===== config.mk =====
export PLATFORM = ihp-sg13g2
export DESIGN_NAME = ube_pwrseq
export DESIGN_NICKNAME = d
export VERILOG_FILES = /design/src/rtl/ube_pwrseq.sv
export SDC_FILE = /design/constraint.sdc
export NUM_CORES = 1
export LEC_CHECK = 0
export BUFFER_PORTS_ARGS = -buffer_cell sg13g2_buf_2
export CORE_UTILIZATION = 28
export DETAILED_ROUTE_END_ITERATION = 6
export GPL_ROUTABILITY_DRIVEN = 0
export SLEW_MARGIN = 0
export SYNTH_ARGS = -nofsm -noshare
export SYNTH_HDL_FRONTEND = slang
export SYNTH_SLANG_ARGS = --single-unit

===== constraint.sdc =====
create_clock -name clk -period 3 [get_ports clk]
set_clock_uncertainty 0.15 [all_clocks]
set_input_delay 0 -clock clk [delete_from_list [all_inputs] [get_ports clk]]
set_output_delay 0 -clock clk [all_outputs]
set_load 0.05 [all_outputs]

===== src/rtl/ube_pwrseq.sv =====
// Unibus Exerciser power-fail sequencer: CSR2 ACLO request -> timed ubeACLO/ubeDCLO plus interrupt req/ack.
// Optional macro UBE_PWRUP_INT_EN enables the power-up interrupt on RECOVER->IDLE.
module ube_pwrseq #(
  parameter logic [15:0] ACLO_DLY    = 16'd100,
  parameter logic [15:0] DCLO_MIN    = 16'd50,
  parameter logic [15:0] RECOVER_DLY = 16'd100
) (
  input  logic clk,
  input  logic rst,
  input  logic devRESET,
  input  logic csr2ACLO,
  input  logic intACK,
  output logic ubeACLO,
  output logic ubeDCLO,
  output logic intREQ,
  output logic intPWRUP,
  output logic overrun,
  output logic busy
);

  typedef enum logic [1:0] {IDLE, ACLO_WAIT, DCLO_HOLD, RECOVER} state_t;

  state_t      state, state_nxt;
  logic [15:0] cnt, cnt_nxt;
  logic        srst;
  logic        terminal;
  logic        ev;
  logic        take_ev;
`ifdef UBE_PWRUP_INT_EN
  logic        ev_pwrup;
`endif

  assign srst     = rst | devRESET;
  assign terminal = (cnt == 16'd1);
  // An ack on the same clock frees the request slot for the new event.
  assign take_ev  = ev & (~intREQ | intACK);

  always_comb begin
    state_nxt = state;
    cnt_nxt   = (cnt > 16'd1) ? cnt - 16'd1 : cnt;
    ev        = 1'b0;
`ifdef UBE_PWRUP_INT_EN
    ev_pwrup  = 1'b0;
`endif
    case (state)
      IDLE: begin
        if (csr2ACLO) begin
          state_nxt = ACLO_WAIT;
          cnt_nxt   = ACLO_DLY;
          ev        = 1'b1;
        end
      end
      ACLO_WAIT: begin
        if (!csr2ACLO) begin
          state_nxt = RECOVER;
          cnt_nxt   = RECOVER_DLY;
        end else if (terminal) begin
          state_nxt = DCLO_HOLD;
          cnt_nxt   = DCLO_MIN;
        end
      end
      DCLO_HOLD: begin
        if (terminal && !csr2ACLO) begin
          state_nxt = RECOVER;
          cnt_nxt   = RECOVER_DLY;
        end
      end
      RECOVER: begin
        if (csr2ACLO) begin
          state_nxt = ACLO_WAIT;
          cnt_nxt   = ACLO_DLY;
          ev        = 1'b1;
        end else if (terminal) begin
          state_nxt = IDLE;
          cnt_nxt   = 16'd0;
`ifdef UBE_PWRUP_INT_EN
          ev        = 1'b1;
          ev_pwrup  = 1'b1;
`endif
        end
      end
      default: begin
        state_nxt = IDLE;
        cnt_nxt   = 16'd0;
      end
    endcase
  end

  always_ff @(posedge clk) begin
    if (srst) begin
      state   <= IDLE;
      cnt     <= 16'd0;
      ubeACLO <= 1'b0;
      ubeDCLO <= 1'b0;
      busy    <= 1'b0;
    end else begin
      state   <= state_nxt;
      cnt     <= cnt_nxt;
      ubeACLO <= (state_nxt != IDLE);
      ubeDCLO <= (state_nxt == DCLO_HOLD);
      busy    <= (state_nxt != IDLE);
    end
  end

  always_ff @(posedge clk) begin
    if (srst) begin
      intREQ  <= 1'b0;
      overrun <= 1'b0;
    end else if (ev) begin
      if (take_ev) intREQ  <= 1'b1;
      else         overrun <= 1'b1;
    end else if (intACK) begin
      intREQ <= 1'b0;
    end
  end

`ifdef UBE_PWRUP_INT_EN
  always_ff @(posedge clk) begin
    if (srst)         intPWRUP <= 1'b0;
    else if (take_ev) intPWRUP <= ev_pwrup;
  end
`else
  assign intPWRUP = 1'b0;
`endif

endmodule


-- Word level (Yosys, flattened, before mapping)
Index checks and enable logic that the tools add are counted.
- add/subtract/negate cells: 1
- reductions and logical operators: 8
- bitwise operators: 5
- equal/unequal tests: 6
- muxes and demuxes: 20
- $lt $le $gt $ge: 1
- operator list (kind ; number):
    $mux W16 ; 7
    $pmux W16 S4 ; 1
    $eq A16 B1 Y1 const B ; 1
    $gt A16 B1 Y1 const B ; 1
    $sub A16 B1 Y16 const B ; 1
    $mux W2 ; 6
    $pmux W2 S4 ; 1
    $eq A2 B2 Y1 const B ; 3
    $mux W1 ; 5
    $reduce_and A2 Y1 ; 2
    $reduce_bool A2 Y1 ; 2
    $eq A2 B1 Y1 const B ; 1
    $logic_not A2 Y1 ; 1
    $ne A2 B1 Y1 const B ; 1
    $not A1 Y1 ; 2
    $or A1 B1 Y1 ; 2
    $reduce_or A2 Y1 ; 1
    $and A1 B1 Y1 ; 1
    $logic_and A1 B1 Y1 ; 1
    $logic_not A1 Y1 ; 1
- input bits: 5
- register bits after elaboration: 22
- output and inout port bits: 6
- logic and storage cells: 47

-- Depth between registers and ports, before layout
Gate-level depths: netlist of the first run.
- word-level depth: 6
- mapped depth: 7

-- Least setup slack after synthesis of the first run
No wires, ideal clock.
- path type: reg-to-reg
- from: reg cnt[6]
- to: reg state[1]
- cell stages (with the launch flop): 7
- period minus slack after synthesis: 1.286 ns
- path slack: 1.714 ns
- arrival: 1.010 ns
- buffers on the path: 1
- library setup time: 0.126 ns
- cell sequence: dfrbpq_1 > nor4_2 > and4_1 > buf_2 > and2_1 > mux2_1 > a21oi_1
- cells in the longest elaborated chain, start to end: 4
- elaborated cells on any way between the ends: 8
- those cells by class: eq/ne (1); mux (6); reduce/logical (1)
- ends and longest elaborated chain (element ; line ; source):
    start: declaration ; 24 ; logic [15:0] cnt, cnt_nxt;
    start signal: assignment ; 98 ; cnt <= cnt_nxt;
    $eq A16 B1 Y1 * ; 34 ; assign terminal = (cnt == 16'd1);
    $mux W2 (tied with other cells) ; 73 ; end else if (terminal) begin
    $mux W2, on equally long branches ; 69, 54, 63 ;
    $pmux W2 S4 * ; 45 ; case (state)
    end signal: assignment ; 97 ; state <= state_nxt;
    end: declaration ; 23 ; state_t state, state_nxt;
Mark *: on every way between the ends. The rest lies on a longest branch, timed or not.
A chain may end at the register's enable or synchronous reset.

-- Worst setup path after layout of the first run
- from: reg state[0]
- to: reg cnt[11]
- cells in the longest elaborated chain, start to end: 2
- elaborated cells on any way between the ends: 5
- those cells by class: eq/ne (3); mux (1); reduce/logical (1)
- ends and longest elaborated chain (element ; line):
    $eq A2 B2 Y1 (tied with other cells) ; 45
    $pmux W16 S4 * ; 45
Marked as above.

==> impl_metrics.py, run 1 <==
metrics = {
    "clock_tree": {
        "cts_made_buffers": 5,
        "root_buffer": "buf_4",
        "cts_buffer_depth": 2,
        "clock_sinks": 22,
        "htree_num_levels": 2,
        "insertion_delay_ns": 0.19,
        "cts_tree": "built",
        "cts_resized": 0,
        "clk_pin_slew_ns": 0.04,
    },
    "synth": {
        "synth-seq-cells": 22,
        "syn_avg_cell_area_um2": 16.2,
        "synth.mux.area_fraction_pct": 1.68,
        "synth_cell_types": 28,
        "synth_top_flop_cell": "dfrbpq_1",
        "synthTopCellsByArea": "dfrbpq_1, a21oi_1, o21ai_1",
        "netlist_instances": 133,
        "synth-simple-area-share_pct": 22.5,
        "syn-cell-area_um2": 2160,
        "yosys.area.top_type": "dfrbpq_1",
        "synth_comb_area_leader": "simple AND/OR/NAND/NOR gates",
        "ys_warn_count": 1,
        "synth-xor-area-share_pct": 6.73,
        "yosysSeqAreaShare_pct": 50.0,
        "synth_compound_gate_area_share_pct": 13.5,
        "synth_top_area_share_pct": 50.0,
    },
    "final_layout": {
        "nets": 178,
        "stdcell_area_um2": 2530,
        "layout_common_cells": "dfrbpq_1, tiehi, nor2_1, a21oi_1, o21ai_1",
        "antennaDiodeCount": 0,
        "drive_above_1_share_pct": 9.83,
        "fill_cells": 476,
        "syn2layout_area_growth_pct": 17.2,
    },
    "routing": {
        "wl_per_cell_um": 18.0,
        "drtAntennaViolNets": 0,
        "drt_iter0_drc": 61,
        "first_pass_iters": 4,
        "routed_wl_um": 3120,
        "avgViaCountPerCell": 5.46,
        "via_count": 944,
        "drc_errors": 0,
    },
    "placed_design": {
        "dp.final_hpwl_um": 2420,
        "placed_area_um2": 2350,
        "port_buffers": 9,
        "pre_cts_ws_ns": 1.57,
    },
    "worst_setup_path": {
        "start_kind": "flip-flop",
        "path_max_fanout": 7,
        "cp.required_ns": 2.91,
        "arrival_ns": 1.36,
        "crit_type": "reg2reg",
        "end_kind": "flip-flop",
        "r2r_slack_ns": 1.55,
    },
    "min_path": {
        "hold_path.class": "reg2reg",
    },
    "global_routing": {
        "grt_pass1_wl_um": 5310,
        "grt_pass1_vias": 1011,
        "antenna_found_initial": 0,
        "grtUsageTotal_pct": 3.10,
        "grt_start_max_net_pins": 9,
        "gr-total-overflow": 0,
    },
    "floorplan": {
        "die_h_um": 123,
        "start_util_pct": 29.7,
        "die_x_um": 123,
        "io_pins": 11,
        "die_area_um2": 15100,
        "rows": 22,
        "core_area_um2": 7260,
        "tap_cells": 0,
    },
    "sta": {
        "drv_slew": 0,
        "worst_slack_ns": 1.55,
        "drv_fanout": 0,
        "final.min_clock_period_ns": 1.45,
        "relSlewSlack_pct": 88.6,
        "worst_pin_slew_ns": 0.285,
        "hold_slack_ns": 0.126,
        "setup_violations": 0,
        "max_freq_ghz": 0.691,
        "tns_ns": 0,
        "rsz0062_at_grt": "no",
        "period_share_pct": 48.3,
        "hold_viol": 0,
    },
    "job": {
        "drv_cap": 0,
    },
    "pwr": {
        "power.share.clock_pct": 17.3,
        "powerDensity_nw_per_um2": 285,
        "p_comb_share_pct": 21.5,
        "power_uw": 721,
        "p_sw_share_pct": 23.1,
        "p_leak_nw": 303,
        "seqPwrFrac_pct": 61.2,
        "irDropWorstVdd_v": 0.00165,
        "p_int_uw": 554,
        "p_switching_uw": 167,
    },
    "run_status": {
        "status": "complete, no violations",
    },
}
## layer usage
metal,vias to the layer above,global-route usage (%),routed length [µm]
Metal1,529,-,-
Metal2,406,7.95,1820
Metal3,9,4.84,1250
Metal4,0,0,46
Metal5,-,0,0
## path summary, 6_finish.rpt
check,from,endpoint,cells past startpoint
max reg2reg,state[0]$_SDFF_PP0_,cnt[11]$_SDFF_PP0_,6
min reg2reg,cnt[15]$_SDFF_PP0_,cnt[15]$_SDFF_PP0_,2
max,state[0]$_SDFF_PP0_,cnt[11]$_SDFF_PP0_,6
min,cnt[15]$_SDFF_PP0_,cnt[15]$_SDFF_PP0_,2
## power groups by stage
stage          clock network [mW]  registers (mW)  logic (mW)
2_1_floorplan                   0           0.444       0.130
3_3_place_gp                    0           0.446       0.149
3_5_place_dp                    0           0.446       0.149
4_1_cts                     0.130           0.441       0.155
5_1_grt                     0.143           0.443       0.175
6_report                    0.125           0.441       0.155
## cells by family (layout without fill, tap and decap cells)
family	after synthesis	count (layout)
flops	22	22
xor+xnor	10	10
simple gates	53	53
compound gates	31	31
other cells	2	23
mux	2	2
buf+inv	13	32
## synthesized netlist by cell type (2+ instances only)
| library cell | instances |
|---|---|
| a21oi_1 | 15 |
| nand4_1 | 3 |
| nor2_1 | 17 |
| buf_1 | 4 |
| nor3_1 | 3 |
| buf_2 | 3 |
| nand2_1 | 8 |
| nor4_2 | 2 |
| mux2_1 | 2 |
| inv_1 | 5 |
| nor4_1 | 2 |
| dfrbpq_1 | 22 |
| xnor2_1 | 7 |
| or2_1 | 2 |
| nand3_1 | 6 |
| nand2b_1 | 5 |
| o21ai_1 | 14 |
| xor2_1 | 3 |
## sequential cells by signal, summed over array words and instances, names as in the netlist
name     count
ubeDCLO      1
overrun      1
state        2
busy         1
cnt         16
intREQ       1
## cell type report
class | instances | area, µm² | area share, %
multi-input cells | 96 | 958 | 37.9
inverters | 5 | 27.2 | 1.08
flip-flops and latches | 22 | 1080 | 42.6
tie cells | 23 | 167 | 6.60
clock inverters | 2 | 10.9 | 0.430
clock buffers | 5 | 72.6 | 2.87
repair buffers | 20 | 216 | 8.54
## per-stage QoR
step | util, % | cells
finish | 34.8 | 173
global route | 34.8 | 173
CTS | 34.8 | 173
detailed placement | 32.3 | 160
global placement | 32.3 | 160
floorplan | - | 154
## worst max-delay path, stage by stage (launching register included)
cell      delay (ns)
dfrbpq_1        0.22
buf_1           0.15
xnor2_1         0.13
mux2_1          0.20
nand3_1         0.21
buf_1           0.18
a21oi_1         0.08
## repair_timing
action,4_1_cts,5_1_grt
hold endpoints to repair,10,0
setup buffers,0,0
hold buffers,6,0
No activity file was read; power rests on OpenSTA's default activity.
==> run 2: changes to the inputs <==
- ABC_AREA: not set -> 1
- clock period: 3 -> 1.42 ns (I/O delays scaled with it)
==> run 2 against run 1 <==
Effect of this change:
- final area grew 0.22%
- synthesized area shrank 3.0%
- critical path depth grew 1
- wire length shrank 0.87%
- via count grew 0.95%
- setup slack lost 1.4 ns
- clock-buffer cell count is the same
- first-iteration DRC count shrank 4.9%
- utilization grew 0.66 points
- clock power grew 120%
==> impl_metrics.py, run 2 <==
metrics = {
    "routing": {
        "via_count": 953,
        "avgViaCountPerCell": 4.96,
        "routed_wl_um": 3090,
        "wl_per_cell_um": 16.1,
        "drt_iter0_drc": 58,
        "wl_metal3_um": 1210,
        "drc_errors": 0,
        "drtAntennaViolNets": 0,
        "metal2Wirelength_um": 1790,
        "route.metal4.wl_um": 91,
        "first_pass_iters": 4,
    },
    "worst_setup_path": {
        "cp.required_ns": 1.35,
        "r2r_slack_ns": 0.12,
        "timing.rr.start": "state[1]$_SDFF_PP0_",
        "arrival_ns": 1.24,
        "ff2ff_path_depth": 12,
        "start_kind": "input pin",
        "crit_type": "in2reg",
        "rr_endpoint": "cnt[14]$_SDFF_PP0_",
        "path_max_fanout": 5,
        "end_kind": "flip-flop",
    },
    "final_layout": {
        "largest_register": "cnt",
        "layout_common_cells": "dfrbpq_1, tiehi, nor2_1, nand2_1, inv_1",
        "drive_above_1_share_pct": 13.0,
        "antennaDiodeCount": 0,
        "nets": 197,
        "reg_top3": "cnt x16, state x2",
        "largest_register_ffs": 16,
        "syn2layout_area_growth_pct": 21.2,
        "fill_cells": 485,
        "stdcell_area_um2": 2530,
    },
    "clock_tree": {
        "root_buffer": "buf_4",
        "cts_made_buffers": 5,
        "insertion_delay_ns": 0.19,
        "clk_pin_slew_ns": 0.04,
        "cts_tree": "built",
        "cts_buffer_depth": 2,
        "clock_sinks": 22,
        "htree_num_levels": 2,
    },
    "global_routing": {
        "grt_pass1_wl_um": 5230,
        "metal3_usage_pct": 4.83,
        "use_metal4_pct": 0.162,
        "antenna_found_initial": 0,
        "busiest_layer": "Metal2",
        "grt_pass1_vias": 991,
        "grtUsageTotal_pct": 3.23,
        "gr-total-overflow": 0,
        "grt_start_max_net_pins": 9,
        "grt_use_metal2_pct": 8.37,
    },
    "synth": {
        "yosysMostFrequentCell": "nor2_1",
        "synth_top_flop_cell": "dfrbpq_1",
        "yosys.area.top_type": "dfrbpq_1",
        "ys_warn_count": 1,
        "synth_cell_types": 21,
        "syn_avg_cell_area_um2": 14.4,
        "yosysSeqAreaShare_pct": 51.5,
        "synthTopCellsByArea": "dfrbpq_1, nor2_1, nand2_1",
        "synth-seq-cells": 22,
        "syn-cell-area_um2": 2090,
        "synth_top_area_share_pct": 51.5,
        "netlist_instances": 145,
        "synth_common_cells": "nor2_1, dfrbpq_1, nand2_1, inv_1, a21oi_1",
    },
    "pwr": {
        "irDropWorstVdd_v": 0.00348,
        "p_leak_nw": 294,
        "power_mw": 1.54,
        "powerDensity_nw_per_um2": 607,
    },
    "floorplan": {
        "start_util_pct": 29.3,
        "io_pins": 11,
        "die_x_um": 121,
        "core_area_um2": 7150,
        "tap_cells": 0,
        "rows": 22,
        "die_h_um": 121,
        "die_area_um2": 14700,
    },
    "min_path": {
        "worst_hold_startpoint": "cnt[15]$_SDFF_PP0_",
        "hold_depth": 2,
        "hold-path-endpoint": "cnt[15]$_SDFF_PP0_",
        "hold_path.class": "reg2reg",
    },
    "sta": {
        "max_freq_ghz": 0.761,
        "setup_violations": 0,
        "tns_ns": 0,
        "worst_pin_slew_ns": 0.168,
        "relSlewSlack_pct": 93.3,
        "hold_slack_ns": 0.136,
        "drv_slew": 0,
        "rsz0062_at_grt": "yes",
        "period_share_pct": 92.6,
        "final.min_clock_period_ns": 1.31,
        "hold_viol": 0,
        "drv_fanout": 0,
    },
    "job": {
        "drv_cap": 0,
    },
    "placed_design": {
        "placed_area_um2": 2360,
        "dp.final_hpwl_um": 2420,
        "port_buffers": 9,
    },
    "run_status": {
        "status": "complete, no violations",
    },
}
-- run 2: changes by cell type in the layout (fill, tap and decap cells not counted), sizes merged, moves of 3 or more --
cell	delta
nand2	+15
inv	+14
nor2	+9
o21ai	-8
xnor2	-6
buf	+4
nor4	-4
and2	+3
nand4	-3
-- run 2: power by group --
part / total [mW] / internal [mW] / switching (mW)
logic: 0.336 / 0.137 / 0.199
clock network: 0.274 / 0.134 / 0.140
registers: 0.929 / 0.905 / 0.0242
total: 1.54 / 1.18 / 0.363
-- run 2: how the worst max path moves through the flow --
stage	startpoint	endpoint	cells past startpoint
final	rst	intREQ$_SDFFE_PP0P_	7
after floorplan	cnt[0]$_SDFF_PP0_	cnt[15]$_SDFF_PP0_	7
after global routing	state[1]$_SDFF_PP0_	cnt[14]$_SDFF_PP0_	12
after detailed placement	state[0]$_SDFF_PP0_	cnt[14]$_SDFF_PP0_	12
after CTS	state[0]$_SDFF_PP0_	cnt[14]$_SDFF_PP0_	12
after global placement	cnt[0]$_SDFF_PP0_	busy$_SDFF_PP0_	10
-- run 2: layout make-up --
| type | count | area (µm²) | area share (%) |
|---|---|---|---|
| multi-input cells | 99 | 882 | 34.8 |
| tie cells | 23 | 167 | 6.59 |
| inverters | 19 | 105 | 4.15 |
| flip-flops and latches | 22 | 1080 | 42.5 |
| repair buffers | 22 | 220 | 8.66 |
| clock inverters | 2 | 10.9 | 0.429 |
| clock buffers | 5 | 72.6 | 2.86 |
-- run 2: cells by family (layout without fill, tap and decap cells) --
logic type | count (synthesis) | in the layout | synth area share, %
compound gates | 24 | 24 | 10.6
xor+xnor | 4 | 4 | 2.78
buf+inv | 22 | 48 | 6.33
flops | 22 | 22 | 51.5
other cells | 2 | 23 | 0.694
simple gates | 71 | 71 | 28.1
-- run 2: repair_timing --
action,in CTS,in global routing
hold buffers,4,0
resized for setup,0,5
setup buffers,0,1
endpoints found under the setup margin,0,15
endpoints found under the hold margin,9,0
-- run 2: routing by layer --
metal | up-vias | share of wire [%]
Metal1 | 543 | -
Metal2 | 397 | 58
Metal3 | 13 | 39
Metal4 | 0 | 2.9
Metal5 | - | 0
-- run 2: critical path, stage by stage --
cell	delay, ns
buf_2	0.06
nor2_1	0.06
dlygate4sd3_1	0.45
inv_1	0.10
buf_1	0.13
a21oi_1	0.08
dlygate4sd3_1	0.37
-- run 2: per-stage QoR --
step / std cells / setup WS [ns] / util (%)
CTS: 191 / 0.0627 / 35.1
detailed placement: 180 / 0.0780 / 33.1
global route: 192 / -0.0159 / 35.5
finish: 192 / 0.106 / 35.5
global placement: 180 / 0.0914 / 33.1
floorplan: 166 / 0.196 / -
==> run 3: changes to the inputs <==
- RECOVER_POWER: not set -> 100
==> run 3 against run 2 <==
Effect of this change:
- die area stayed put
- highest routed layer unchanged
- largest cell class unchanged
- first-iteration DRC count is 3.4% higher
- setup slack worse by 0.0016 ns
- critical endpoint unchanged
- non-clock buffer count stayed put
- via count is 0.31% higher
- combinational power hardly changed
- cell count stayed put
- clock power hardly changed
==> impl_metrics.py, run 3 (synthesis gave the netlist of run 2 again) <==
metrics = {
    "global_routing": {
        "gr-total-overflow": 0,
        "antenna_found_initial": 0,
        "grt_start_max_net_pins": 9,
        "grt_pass1_vias": 991,
        "grt_pass1_wl_um": 5230,
        "grtUsageTotal_pct": 3.23,
    },
    "placed_design": {
        "port_buffers": 9,
        "dp_cells": 180,
        "dp.final_hpwl_um": 2420,
    },
    "routing": {
        "avgViaCountPerCell": 4.98,
        "first_pass_iters": 4,
        "wl_per_cell_um": 16.1,
        "route.metal4.wl_um": 81,
        "drc_errors": 0,
        "drtAntennaViolNets": 0,
        "wl_metal3_um": 1210,
        "drt_iter0_drc": 60,
        "via_count": 956,
        "metal2Wirelength_um": 1790,
        "routed_wl_um": 3080,
    },
    "clock_tree": {
        "clock_sinks": 22,
        "cts_made_buffers": 5,
        "htree_num_levels": 2,
        "cts_buffer_depth": 2,
        "clk_pin_slew_ns": 0.04,
        "cts_tree": "built",
        "insertion_delay_ns": 0.19,
        "root_buffer": "buf_4",
    },
    "floorplan": {
        "io_pins": 11,
        "core_area_um2": 7150,
        "die_area_um2": 14700,
        "tap_cells": 0,
        "die_x_um": 121,
        "rows": 22,
        "die_h_um": 121,
        "start_util_pct": 29.3,
    },
    "worst_setup_path": {
        "r2r_slack_ns": 0.12,
        "end_kind": "flip-flop",
        "crit_type": "in2reg",
        "path_max_fanout": 5,
        "ff2ff_path_depth": 12,
        "rr_endpoint": "cnt[14]$_SDFF_PP0_",
        "start_kind": "input pin",
        "arrival_ns": 1.24,
        "timing.rr.start": "state[1]$_SDFF_PP0_",
        "cp.required_ns": 1.35,
    },
    "sta": {
        "period_share_pct": 92.7,
        "rsz0062_at_grt": "yes",
        "final.min_clock_period_ns": 1.32,
        "tns_ns": 0,
        "worst_pin_slew_ns": 0.226,
        "setup_violations": 0,
        "max_freq_ghz": 0.760,
        "relSlewSlack_pct": 91.0,
        "drv_slew": 0,
        "hold_viol": 0,
        "drv_fanout": 0,
    },
    "min_path": {
        "hold_depth": 2,
        "hold_path.class": "reg2reg",
        "hold-path-endpoint": "cnt[15]$_SDFF_PP0_",
        "worst_hold_startpoint": "cnt[15]$_SDFF_PP0_",
    },
    "pwr": {
        "irDropWorstVdd_v": 0.00348,
        "p_int_mw": 1.17,
        "p_switching_uw": 363,
        "p_comb_share_pct": 21.8,
        "p_leak_nw": 295,
        "seqPwrFrac_pct": 60.4,
        "power.share.clock_pct": 17.8,
        "powerDensity_nw_per_um2": 609,
        "p_sw_share_pct": 23.6,
        "power_mw": 1.54,
    },
    "run_status": {
        "status": "complete, no violations",
    },
    "final_layout": {
        "fin_cells": 192,
        "largest_register_ffs": 16,
        "layout_common_cells": "dfrbpq_1, tiehi, nor2_1, nand2_1, inv_1",
        "drive_above_1_share_pct": 10.4,
        "syn2layout_area_growth_pct": 20.7,
        "reg_top3": "cnt x16, state x2",
        "antennaDiodeCount": 0,
        "largest_register": "cnt",
        "nets": 197,
    },
    "job": {
        "drv_cap": 0,
    },
}
-- run 3: worst max path at each step --
stage	start	to	slack [ns]	depth (start not counted)
3_5_place_dp	state[0]$_SDFF_PP0_	cnt[14]$_SDFF_PP0_	0.08	12
5_1_grt	state[1]$_SDFF_PP0_	cnt[14]$_SDFF_PP0_	-0.02	12
3_3_place_gp	cnt[0]$_SDFF_PP0_	busy$_SDFF_PP0_	0.09	10
4_1_cts	state[0]$_SDFF_PP0_	cnt[14]$_SDFF_PP0_	0.06	12
6_report	rst	intREQ$_SDFFE_PP0P_	0.10	7
2_1_floorplan	cnt[0]$_SDFF_PP0_	cnt[15]$_SDFF_PP0_	0.20	7
-- run 3: timing repair --
action,in CTS,in global routing
setup endpoints to repair,0,15
endpoints found under the hold margin,9,0
hold buffers,4,0
resized for setup,0,5
setup buffers,0,1
-- run 3: final cells by class --
class                           count  area, µm²
Inverter                           19        105
Tie cell                           23        167
Clock buffer                        5       72.6
Fill cell                         484       4620
Multi-Input combinational cell     99        882
Timing Repair Buffer               22        210
Clock inverter                      2       10.9
Sequential cell                    22       1080
-- run 3: power groups by stage --
stage               Sequential (mW)  Clock [mW]  Combinational [mW]
finish                        0.929       0.274               0.335
CTS                           0.929       0.281               0.333
global route                  0.933       0.308               0.384
detailed placement            0.941           0               0.325
floorplan                     0.940           0               0.247
global placement              0.939           0               0.321
-- run 3: stage by stage --
stage	hold slack [ns]	util, %	instance area (µm²)	worst slack [ns]
finish	0.136	35.3	2530	0.104
floorplan	-0.0288	-	2240	0.196
detailed placement	0.0571	33.1	2360	0.0780
global route	0.171	35.3	2530	-0.0159
global placement	0.0555	33.1	2360	0.0914
CTS	0.136	35.1	2510	0.0627
-- run 3: worst max-delay path: stages --
cell and delay, ns:
buf_2 0.06, nor2_1 0.06, dlygate4sd3_1 0.45, inv_1 0.11, buf_1 0.13, a21oi_1 0.08, dlygate4sd3_1 0.37
-- run 3: metal layers --
metal	part of all wire (%)	global-route usage [%]
Metal2	58	8.37
Metal3	39	4.83
Metal4	2.6	0.162
Metal5	0	0
